File: config.mk
export PLATFORM = ihp-sg13g2
export DESIGN_NAME = mastermind_scorer
export DESIGN_NICKNAME = d
export VERILOG_FILES = /design/src/rtl/mastermind_scorer.sv
export SDC_FILE = /design/constraint.sdc
export NUM_CORES = 1
export LEC_CHECK = 0
export BUFFER_PORTS_ARGS = -buffer_cell sg13g2_buf_4
export CORE_ASPECT_RATIO = 1.5
export CORE_MARGIN = 35
export CORE_UTILIZATION = 58
export CTS_CLUSTER_DIAMETER = 120
export DETAILED_ROUTE_END_ITERATION = 10
export PLACE_DENSITY = 0.88
export SYNTH_ARGS = -nofsm -noshare
export SYNTH_HDL_FRONTEND = slang
export SYNTH_SLANG_ARGS = --single-unit
File: constraint.sdc
create_clock -name clk -period 1.8 [get_ports clk]
set_input_delay 0.27 -clock clk [delete_from_list [all_inputs] [get_ports clk]]
set_output_delay 0.27 -clock clk [all_outputs]
set_load 0.05 [all_outputs]
File: src/rtl/mastermind_scorer.sv
// mastermind_scorer: multi-cycle Mastermind feedback engine.
// Counts exact (red) matches in one pass over the pegs, then colour-only
// (white) matches in a second pass. Per-peg "used" flags make sure each
// code peg and each guess peg is counted at most once. The block also keeps
// the guess count and the sticky win/lose status for the current game.
module mastermind_scorer #(
  parameter  int PEGS        = 4,
  parameter  int COLOR_W     = 3,
  parameter  int MAX_GUESSES = 8,
  localparam int CNT_W       = $clog2(PEGS + 1),
  localparam int GC_W        = $clog2(MAX_GUESSES + 1)
) (
  input  logic                      clk,
  input  logic                      reset,
  input  logic                      new_game,
  input  logic                      start,
  input  logic [PEGS*COLOR_W-1:0]   code,
  input  logic [PEGS*COLOR_W-1:0]   guess,
  output logic                      busy,
  output logic                      done,
  output logic [CNT_W-1:0]          red,
  output logic [CNT_W-1:0]          white,
  output logic [GC_W-1:0]           guess_count,
  output logic                      win,
  output logic                      lose
);

  localparam int IDX_W = (PEGS > 1) ? $clog2(PEGS) : 1;

  typedef enum logic [1:0] {S_IDLE, S_RED, S_WHITE, S_FINISH} state_t;

  state_t                    state_q, state_d;
  logic [PEGS*COLOR_W-1:0]   code_q, code_d;
  logic [PEGS*COLOR_W-1:0]   guess_q, guess_d;
  logic [PEGS-1:0]           code_used_q, code_used_d;
  logic [PEGS-1:0]           guess_used_q, guess_used_d;
  logic [CNT_W-1:0]          red_acc_q, red_acc_d;
  logic [CNT_W-1:0]          white_acc_q, white_acc_d;
  logic [IDX_W-1:0]          idx_q, idx_d;
  logic [CNT_W-1:0]          red_q, red_d;
  logic [CNT_W-1:0]          white_q, white_d;
  logic [GC_W-1:0]           gc_q, gc_d;
  logic                      win_q, win_d;
  logic                      lose_q, lose_d;

  logic [COLOR_W-1:0]        code_peg;
  logic [COLOR_W-1:0]        guess_peg;
  logic                      idx_last;
  logic                      hit_found;
  logic [IDX_W-1:0]          hit_j;

  assign code_peg  = code_q[idx_q*COLOR_W +: COLOR_W];
  assign guess_peg = guess_q[idx_q*COLOR_W +: COLOR_W];
  assign idx_last  = (idx_q == IDX_W'(PEGS - 1));

  // Lowest unused code peg whose colour matches the current guess peg.
  always_comb begin
    hit_found = 1'b0;
    hit_j     = '0;
    for (int j = 0; j < PEGS; j++) begin
      if (!hit_found && !code_used_q[j] &&
          (code_q[j*COLOR_W +: COLOR_W] == guess_peg)) begin
        hit_found = 1'b1;
        hit_j     = IDX_W'(j);
      end
    end
  end

  // Next-state and datapath updates for the scoring sequence.
  always_comb begin
    state_d      = state_q;
    code_d       = code_q;
    guess_d      = guess_q;
    code_used_d  = code_used_q;
    guess_used_d = guess_used_q;
    red_acc_d    = red_acc_q;
    white_acc_d  = white_acc_q;
    idx_d        = idx_q;
    red_d        = red_q;
    white_d      = white_q;
    gc_d         = gc_q;
    win_d        = win_q;
    lose_d       = lose_q;

    if (new_game) begin
      // Abort anything in flight; the aborted guess never reports.
      state_d = S_IDLE;
      red_d   = '0;
      white_d = '0;
      gc_d    = '0;
      win_d   = 1'b0;
      lose_d  = 1'b0;
    end else begin
      unique case (state_q)
        S_IDLE: begin
          if (start && !win_q && !lose_q) begin
            code_d       = code;
            guess_d      = guess;
            code_used_d  = '0;
            guess_used_d = '0;
            red_acc_d    = '0;
            white_acc_d  = '0;
            idx_d        = '0;
            state_d      = S_RED;
          end
        end
        S_RED: begin
          if (code_peg == guess_peg) begin
            code_used_d[idx_q]  = 1'b1;
            guess_used_d[idx_q] = 1'b1;
            red_acc_d           = red_acc_q + CNT_W'(1);
          end
          if (idx_last) begin
            idx_d   = '0;
            state_d = S_WHITE;
          end else begin
            idx_d = idx_q + IDX_W'(1);
          end
        end
        S_WHITE: begin
          if (!guess_used_q[idx_q] && hit_found) begin
            code_used_d[hit_j] = 1'b1;
            white_acc_d        = white_acc_q + CNT_W'(1);
          end
          if (idx_last) begin
            state_d = S_FINISH;
          end else begin
            idx_d = idx_q + IDX_W'(1);
          end
        end
        S_FINISH: begin
          red_d   = red_acc_q;
          white_d = white_acc_q;
          gc_d    = (gc_q == GC_W'(MAX_GUESSES)) ? gc_q : gc_q + GC_W'(1);
          win_d   = (red_acc_q == CNT_W'(PEGS));
          // This guess is the last allowed one when the old count is MAX-1.
          lose_d  = !win_d && (gc_q == GC_W'(MAX_GUESSES - 1));
          state_d = S_IDLE;
        end
        default: state_d = S_IDLE;
      endcase
    end
  end

  // State and result registers; reset clears everything.
  always_ff @(posedge clk) begin
    if (reset) begin
      state_q      <= S_IDLE;
      code_q       <= '0;
      guess_q      <= '0;
      code_used_q  <= '0;
      guess_used_q <= '0;
      red_acc_q    <= '0;
      white_acc_q  <= '0;
      idx_q        <= '0;
      red_q        <= '0;
      white_q      <= '0;
      gc_q         <= '0;
      win_q        <= 1'b0;
      lose_q       <= 1'b0;
    end else begin
      state_q      <= state_d;
      code_q       <= code_d;
      guess_q      <= guess_d;
      code_used_q  <= code_used_d;
      guess_used_q <= guess_used_d;
      red_acc_q    <= red_acc_d;
      white_acc_q  <= white_acc_d;
      idx_q        <= idx_d;
      red_q        <= red_d;
      white_q      <= white_d;
      gc_q         <= gc_d;
      win_q        <= win_d;
      lose_q       <= lose_d;
    end
  end

  assign busy        = (state_q != S_IDLE);
  assign done        = (state_q == S_FINISH);
  assign red         = red_q;
  assign white       = white_q;
  assign guess_count = gc_q;
  assign win         = win_q;
  assign lose        = lose_q;

endmodule

File: ihp-sg13g2_excerpts/config.mk
# Excerpt of ihp-sg13g2/config.mk
# The design's config.mk overrides what is set with ?=.
export DONT_USE_CELLS += \
sg13g2_lgcp_1 \
sg13g2_sighold \
sg13g2_slgcp_1 \
sg13g2_dfrbp_2
export IO_PLACER_V ?= Metal2
export IO_PLACER_H ?= Metal3
export CORE_MARGIN ?= 17.5
export PLACE_DENSITY ?= 0.65
export MIN_ROUTING_LAYER    ?= Metal2
export MAX_ROUTING_LAYER    ?= Metal5
File: ihp-sg13g2_excerpts/tech.lef
# Excerpt of ihp-sg13g2/lef/sg13g2_tech.lef
LAYER Metal1
  TYPE ROUTING ;
  DIRECTION HORIZONTAL ;
  PITCH 0.42 ;
  WIDTH 0.16 ;
END Metal1
LAYER Metal2
  TYPE ROUTING ;
  DIRECTION VERTICAL ;
  PITCH 0.48 ;
  WIDTH 0.20 ;
END Metal2
LAYER Metal3
  TYPE ROUTING ;
  DIRECTION HORIZONTAL ;
  PITCH 0.42 ;
  WIDTH 0.20 ;
END Metal3
LAYER Metal4
  TYPE ROUTING ;
  DIRECTION VERTICAL ;
  PITCH 0.48 ;
  WIDTH 0.20 ;
END Metal4
LAYER Metal5
  TYPE ROUTING ;
  DIRECTION HORIZONTAL ;
  PITCH 0.42 ;
  WIDTH 0.20 ;
END Metal5
# Excerpt of ihp-sg13g2/lef/sg13g2_stdcell.lef
SITE CoreSite
  CLASS CORE ;
  SIZE 0.48 BY 3.78 ;
END CoreSite
File: ihp-sg13g2_excerpts/setRC.tcl
# Excerpt of ihp-sg13g2/setRC.tcl
# kohm/um and pF/um, for estimates until the routed wires are extracted.
set_layer_rc -layer Metal2 -resistance 2.53519E-03 -capacitance 1.69121E-04
set_layer_rc -layer Metal3 -resistance 1.54329E-03 -capacitance 1.82832E-04
set_layer_rc -layer Metal4 -resistance 6.31424E-04 -capacitance 1.66454E-04
set_layer_rc -layer Metal5 -resistance 6.84051E-04 -capacitance 8.57431E-05
set_wire_rc -signal -resistance 2.07259E-03 -capacitance 1.73072E-04
set_wire_rc -clock -resistance 2.48603E-03 -capacitance 1.44812E-04
File: ihp-sg13g2_excerpts/cells.lib
/* An excerpt, not the whole library; the values are those that the flow read. It holds, for a
   selection of cell families, the type with the most instances after synthesis. Some cells of the
   worst setup path after layout are included. Delay tables are given for some arcs of that path.
   Where several tables fit an arc's edges, the slowest sets its delay; tables that set no delay on
   this path are left out. Other cells, attributes and tables are omitted. */
/* ihp-sg13g2/lib/sg13g2_stdcell_typ_1p20V_25C.lib */
library (sg13g2_stdcell_typ_1p20V_25C) {
  delay_model : table_lookup;
  capacitive_load_unit (1,pf);
  leakage_power_unit : "1pW";
  time_unit : "1ns";
  voltage_unit : "1V";
  nom_temperature : 25;
  nom_voltage : 1.2;
  operating_conditions (sg13g2_stdcell_typ_1p20V_25C) {
    process : 1;
    temperature : 25;
    voltage : 1.2;
  }
  lu_table_template (TIMING_DELAY_7x7ds1) {
    variable_1 : input_net_transition;
    variable_2 : total_output_net_capacitance;
  }
  cell (sg13g2_a21oi_1) {
    area : 9.072;
    cell_leakage_power : 114.477;
    pin (Y) {
      direction : "output";
      function : "!((A1*A2)+B1)";
    }
    pin (A1) {
      direction : "input";
      capacitance : 0.00301392;
    }
    pin (A2) {
      direction : "input";
      capacitance : 0.00304949;
    }
    pin (B1) {
      direction : "input";
      capacitance : 0.00287829;
    }
  }
  cell (sg13g2_a221oi_1) {
    area : 14.5152;
    pin (Y) {
      direction : "output";
      function : "!((A1*A2)+(B1*B2)+C1)";
      timing () {
        related_pin : "B1";
        timing_sense : negative_unate;
        timing_type : combinational;
        when : "(A1 * !A2 * B2 * !C1)";
        cell_rise (TIMING_DELAY_7x7ds1) {
          index_1 ("0.0186, 0.0966, 0.174, 0.3294, 0.6408, 1.263, 2.5074");
          index_2 ("0.001, 0.0234, 0.039, 0.0648, 0.108, 0.18, 0.3");
          values ( \
            "0.0954356, 0.296232, 0.433787, 0.660945, 1.04095, 1.67418, 2.72955", \
            "0.122105, 0.32595, 0.464102, 0.691878, 1.0722, 1.70558, 2.76193", \
            "0.141586, 0.351917, 0.490416, 0.718543, 1.0994, 1.73289, 2.78956", \
            "0.169938, 0.40228, 0.54362, 0.772564, 1.15366, 1.78748, 2.84372", \
            "0.207464, 0.48954, 0.64349, 0.881386, 1.26593, 1.90095, 2.95675", \
            "0.254606, 0.618826, 0.801697, 1.06937, 1.4767, 2.12261, 3.17955", \
            "0.323366, 0.80188, 1.03714, 1.36095, 1.83484, 2.5348, 3.6255" \
          );
        }
      }
    }
    pin (A1) {
      direction : "input";
      capacitance : 0.00296655;
    }
    pin (A2) {
      direction : "input";
      capacitance : 0.00300247;
    }
    pin (B1) {
      direction : "input";
      capacitance : 0.00292453;
    }
    pin (B2) {
      direction : "input";
      capacitance : 0.00302059;
    }
    pin (C1) {
      direction : "input";
      capacitance : 0.0028559;
    }
  }
  cell (sg13g2_buf_1) {
    area : 7.2576;
    cell_leakage_power : 110.317;
    pin (X) {
      direction : "output";
      function : "A";
      timing () {
        related_pin : "A";
        timing_sense : positive_unate;
        timing_type : combinational;
        cell_rise (TIMING_DELAY_7x7ds1) {
          index_1 ("0.0186, 0.0966, 0.174, 0.3294, 0.6408, 1.263, 2.5074");
          index_2 ("0.001, 0.0234, 0.039, 0.0648, 0.108, 0.18, 0.3");
          values ( \
            "0.0497009, 0.115315, 0.158891, 0.230819, 0.350969, 0.551218, 0.884669", \
            "0.0829743, 0.149228, 0.192875, 0.26469, 0.385024, 0.585176, 0.91895", \
            "0.103788, 0.170779, 0.214343, 0.286279, 0.406452, 0.606907, 0.940268", \
            "0.132908, 0.202704, 0.246186, 0.317797, 0.437829, 0.63809, 0.971759", \
            "0.172056, 0.249008, 0.292117, 0.363637, 0.483223, 0.683356, 1.01661", \
            "0.224761, 0.315172, 0.358203, 0.429152, 0.5489, 0.747993, 1.08054", \
            "0.295565, 0.406667, 0.45348, 0.525325, 0.64542, 0.845755, 1.1786" \
          );
        }
      }
    }
    pin (A) {
      direction : "input";
      capacitance : 0.00226339;
    }
  }
  cell (sg13g2_dfrbpq_1) {
    area : 48.9888;
    cell_leakage_power : 510.516;
    pin (Q) {
      direction : "output";
      function : "IQ";
    }
    pin (CLK) {
      direction : "input";
      capacitance : 0.00276968;
    }
    pin (D) {
      direction : "input";
      capacitance : 0.00141962;
    }
    pin (RESET_B) {
      direction : "input";
      capacitance : 0.00508666;
    }
    ff (IQ,IQN) {
      clear : "RESET_B'";
      clocked_on : "CLK";
      next_state : "D";
    }
  }
  cell (sg13g2_nand2_1) {
    area : 7.2576;
    cell_leakage_power : 81.2456;
    pin (Y) {
      direction : "output";
      function : "!(A*B)";
    }
    pin (A) {
      direction : "input";
      capacitance : 0.00288593;
    }
    pin (B) {
      direction : "input";
      capacitance : 0.00297812;
    }
  }
  cell (sg13g2_nor2_1) {
    area : 7.2576;
    cell_leakage_power : 82.9235;
    pin (Y) {
      direction : "output";
      function : "!(A+B)";
    }
    pin (A) {
      direction : "input";
      capacitance : 0.00304068;
    }
    pin (B) {
      direction : "input";
      capacitance : 0.00291906;
    }
  }
  cell (sg13g2_xor2_1) {
    area : 14.5152;
    pin (X) {
      direction : "output";
      function : "(A^B)";
      timing () {
        related_pin : "B";
        timing_sense : positive_unate;
        timing_type : combinational;
        when : "!A";
        cell_fall (TIMING_DELAY_7x7ds1) {
          index_1 ("0.0186, 0.0966, 0.174, 0.3294, 0.6408, 1.263, 2.5074");
          index_2 ("0.001, 0.0234, 0.039, 0.0648, 0.108, 0.18, 0.3");
          values ( \
            "0.0809645, 0.141876, 0.177067, 0.234528, 0.330408, 0.490294, 0.756544", \
            "0.112178, 0.174534, 0.210026, 0.267472, 0.363279, 0.522967, 0.78912", \
            "0.133433, 0.197358, 0.233275, 0.290774, 0.386687, 0.546587, 0.812502", \
            "0.163567, 0.230612, 0.266597, 0.324382, 0.420676, 0.5805, 0.846538", \
            "0.203263, 0.277128, 0.313833, 0.37142, 0.467291, 0.6271, 0.893498", \
            "0.253888, 0.337879, 0.376417, 0.43392, 0.530161, 0.689753, 0.955462", \
            "0.313236, 0.417072, 0.460775, 0.52154, 0.618794, 0.779204, 1.04564" \
          );
        }
      }
    }
    pin (A) {
      direction : "input";
      capacitance : 0.00574527;
    }
    pin (B) {
      direction : "input";
      capacitance : 0.00513561;
    }
  }
}
### Cells and area after synthesis, for the excerpt's cell types

Instances and area:

| cell type | number | area (µm²) |
|---|---|---|
| nand2_1 | 71 | 515.3 |
| dfrbpq_1 | 54 | 2645.4 |
| a21oi_1 | 45 | 408.2 |
| nor2_1 | 23 | 166.9 |
| buf_1 | 16 | 116.1 |
| xor2_1 | 14 | 203.2 |
| a221oi_1 | 4 | 58.1 |
| types not in the excerpt (21) | 90 | 1183.0 |
| total | 317 | 5296.2 |

### Slew, load and delay along the final worst setup path

Loads are pin plus wire capacitance. Wire resistance can move a delay away from a plain table lookup.

| launch | value |
|---|---|
| path type | flip-flop to flip-flop |
| clock arrival at the launching flip-flop | 0.2314 ns |

Arc by arc:

| cell type | pins | edge in and out | wire delay to the input (ns) | input transition (ns) | fanout | output load (pF) | cell delay (ns) |
|---|---|---|---|---|---|---|---|
| dfrbpq_2 | CLK -> Q | rise -> rise | 0.0000 | 0.0475 | 4 | 0.0374 | 0.2382 |
| mux4_1 | S0 -> X | rise -> fall | 0.0003 | 0.0860 | 5 | 0.0327 | 0.3337 |
| xor2_1 | B -> X | fall -> fall | 0.0006 | 0.1254 | 1 | 0.0065 | 0.1356 |
| nor4_2 | B -> Y | fall -> rise | 0.0001 | 0.0771 | 4 | 0.0171 | 0.2225 |
| nor4_2 | C -> Y | rise -> fall | 0.0001 | 0.1989 | 3 | 0.0114 | 0.0978 |
| a221oi_1 | B1 -> Y | fall -> rise | 0.0001 | 0.0631 | 3 | 0.0154 | 0.2409 |
| buf_1 | A -> X | rise -> rise | 0.0001 | 0.2525 | 1 | 0.0053 | 0.1317 |
| o21ai_1 | B1 -> Y | rise -> fall | 0.0001 | 0.0394 | 1 | 0.0039 | 0.0490 |
| a221oi_1 | A2 -> Y | fall -> rise | 0.0000 | 0.0534 | 1 | 0.0023 | 0.1436 |

| end of the path | value |
|---|---|
| data arrival time | 1.8257 ns |
| data required time | 1.8975 ns |
| path slack | 0.0718 ns |

==> flow_metrics.py <==
metrics = {
    "synthesis": {
        "synth_top_area_share_pct": 49.9,
        "synth_ff_type": "dfrbpq_1",
        "syn_area_mm2": 0.00530,
        "yosys_warnings": 1,
        "ys_seq_elements": 54,
        "synth_cell_types": 28,
        "synth_cells": 317,
        "synth-seq-area-share_pct": 49.9,
        "synth.avg_cell_area_um2": 16.7,
        "yosysTopAreaCell": "dfrbpq_1",
        "synth.top_cells.by_area": "dfrbpq_1, nand2_1, a21oi_1",
    },
    "timing": {
        "slew_violations": 0,
        "max_freq_mhz": 579,
        "finalSetupViolations": 0,
        "setup-tns-final_ps": 0,
        "drv_fanout": 0,
        "hold_slack_ps": 192,
        "fin_skew_ps": 5.56,
        "period_share_pct": 96.0,
        "worst_pin_slew_ps": 253,
        "fin_crit_ps": 1730,
        "maxSlewHeadroom_pct": 89.9,
        "hold_viol": 0,
    },
    "critical_path": {
        "cp-start-kind": "flop",
        "path_class": "reg -> reg",
        "crit_fanout": 5,
        "arrival_ps": 1830,
        "slowest_delay_ps": 330,
        "worstPathRequired_ps": 1900,
        "crit_slowest_cell": "mux4_1",
        "r2r_slack_ps": 70,
        "crit_chain": "mux4_1, xor2_1, nor4_2, nor4_2, a221oi_1, buf_1, o21ai_1, a221oi_1",
        "crit_path_end_kind": "flop",
        "crit_path_start": "idx_q[0]",
        "r2r_start": "idx_q[0]",
    },
    "status": {
        "status": "finished clean",
    },
    "cts": {
        "cts_root_buf": "buf_4",
        "cts.hold.buffers_added": 0,
        "clkLatencyLatePin_ps": 230,
        "cts_tree": "built",
        "path_clk_slew_ps": 50,
        "cts.sinks": 54,
        "tritoncts.num_buffers": 9,
        "htree_levels": 3,
        "cts_max_path_buffers": 2,
    },
    "detailed_routing": {
        "wl_per_cell_um": 23.7,
        "antenna_left": 0,
        "drc": 0,
        "vias": 2475,
        "routed_via_density": 5.69,
        "drtIter0Drc": 170,
        "drt_first_pass_iters": 4,
        "routed_wirelength_um": 10300,
    },
    "die": {
        "die_y_um": 187,
        "fp.dieW_um": 148,
        "num_rows": 30,
        "dieArea_mm2": 0.0277,
        "coreArea_mm2": 0.00882,
        "start_util_pct": 60.1,
        "taps": 0,
        "boundaryPins": 42,
    },
    "min_path": {
        "hp-class": "in -> reg",
        "min_from": "reset",
    },
    "pwr": {
        "p_per_area_mw_per_mm2": 361,
        "total_leakage_power_uw": 0.177,
        "ir_drop_mv": 2.37,
    },
    "grt": {
        "grt_first_pass_wirelength_um": 15700,
        "grt.overflow.total": 0,
        "grt_max_degree": 9,
        "antenna_found_initial": 0,
        "first_global_vias": 2337,
        "track_usage_pct": 5.09,
    },
    "final_layout": {
        "area_growth_pct": 22.5,
        "final_common_cell": "nand2_1",
        "fin_util_pct": 73.6,
        "multiInputGateArea_mm2": 0.00241,
        "regArea_mm2": 0.00265,
        "nNetsFinal": 463,
        "fillers": 415,
        "antenna_cells": 0,
        "final_cell_mix": "nand2_1, tiehi, dfrbpq_1",
        "drive_above_1_share_pct": 13.8,
        "stdcell_count": 435,
    },
    "placement": {
        "dp.cells": 416,
        "gp_congestion": 0.515,
        "place_hpwl_um": 8440,
        "port_buffers": 41,
    },
    "flow_run": {
        "cap_viol_max_count": 0,
    },
}
worst max-delay path: cells and delay by family (launching register included):
kind	cells	cell delay [ps]
AO/OA/AOI/OAI	3	430
AND/OR/NAND/NOR	2	320
flip-flops	1	240
XOR/XNOR	1	140
buffers and inverters	1	130
multiplexers	1	330
cells by family (layout without fill, tap and decap cells):
family | count (synthesis) | after routing | share of synthesized area [%]
AND/OR/NAND/NOR | 145 | 145 | 23.7
AO/OA/AOI/OAI | 59 | 59 | 10.5
XOR/XNOR | 19 | 19 | 5.21
flip-flops | 54 | 54 | 49.9
buffers and inverters | 29 | 94 | 4.42
multiplexers | 10 | 10 | 6.06
other | 1 | 54 | 0.137
worst paths after layout:
path,end,cells past startpoint
worst max-delay path,code_used_q[3],8
worst min-delay path,white_acc_q[2],2
worst max register to register,code_used_q[3],8
worst min register to register,guess_used_q[0],2
where the power goes:
group	internal, uW	switching [uW]
sequential	1660	20.8
combinational	109	121
clock	188	243
total	1960	384
through the flow:
| step | cell area [um^2] | power, uW | setup WS (ps) |
|---|---|---|---|
| after floorplan | 5680 | 1850 | 131 |
| after global placement | 6280 | 1920 | 110 |
| after detailed placement | 6280 | 1920 | 20.9 |
| after CTS | 6420 | 2350 | 3.24 |
| after global routing | 6490 | 2420 | -19.4 |
| final | 6490 | 2340 | 71.8 |
layout make-up:
type / count / area share (%)
flip-flops and latches: 54 / 40.8
multi-input cells: 233 / 37.1
inverters: 10 / 0.839
repair buffers: 73 / 13.0
tie cells: 54 / 6.04
clock buffers: 9 / 2.01
clock inverters: 2 / 0.168
routing by layer:
layer	track usage [%]	vias up	routed length, um
Metal5	0	-	0
Metal4	0	0	683
Metal3	6.56	98	3800
Metal2	14.7	1061	5810
Metal1	-	1316	-
Yosys cell counts (4+ instances only):
library cell,instances
nand2_1,71
dfrbpq_1,54
a21oi_1,45
nor2_1,23
buf_1,16
xor2_1,14
inv_1,10
o21ai_1,10
nor3_1,8
mux4_1,7
nand3_1,7
and2_1,6
nor4_2,5
xnor2_1,5
a221oi_1,4
nor2b_1,4
or2_1,4
flip-flops by register name, summed over array words and instances, names as in the netlist:
signal        count
guess_q          12
code_q           12
lose              1
red_acc_q         3
guess_used_q      4
idx_q             2
white             3
code_used_q       4
win               1
guess_count       4
white_acc_q       3
red               3
state_q           2
timing repair:
item / in CTS / in global routing
hold endpoints to repair: 0 / 0
resized for setup: 0 / 2
setup buffers: 0 / 8
endpoints found under the setup margin: 0 / 4
Note: power is estimated with default switching activity, not from simulation.
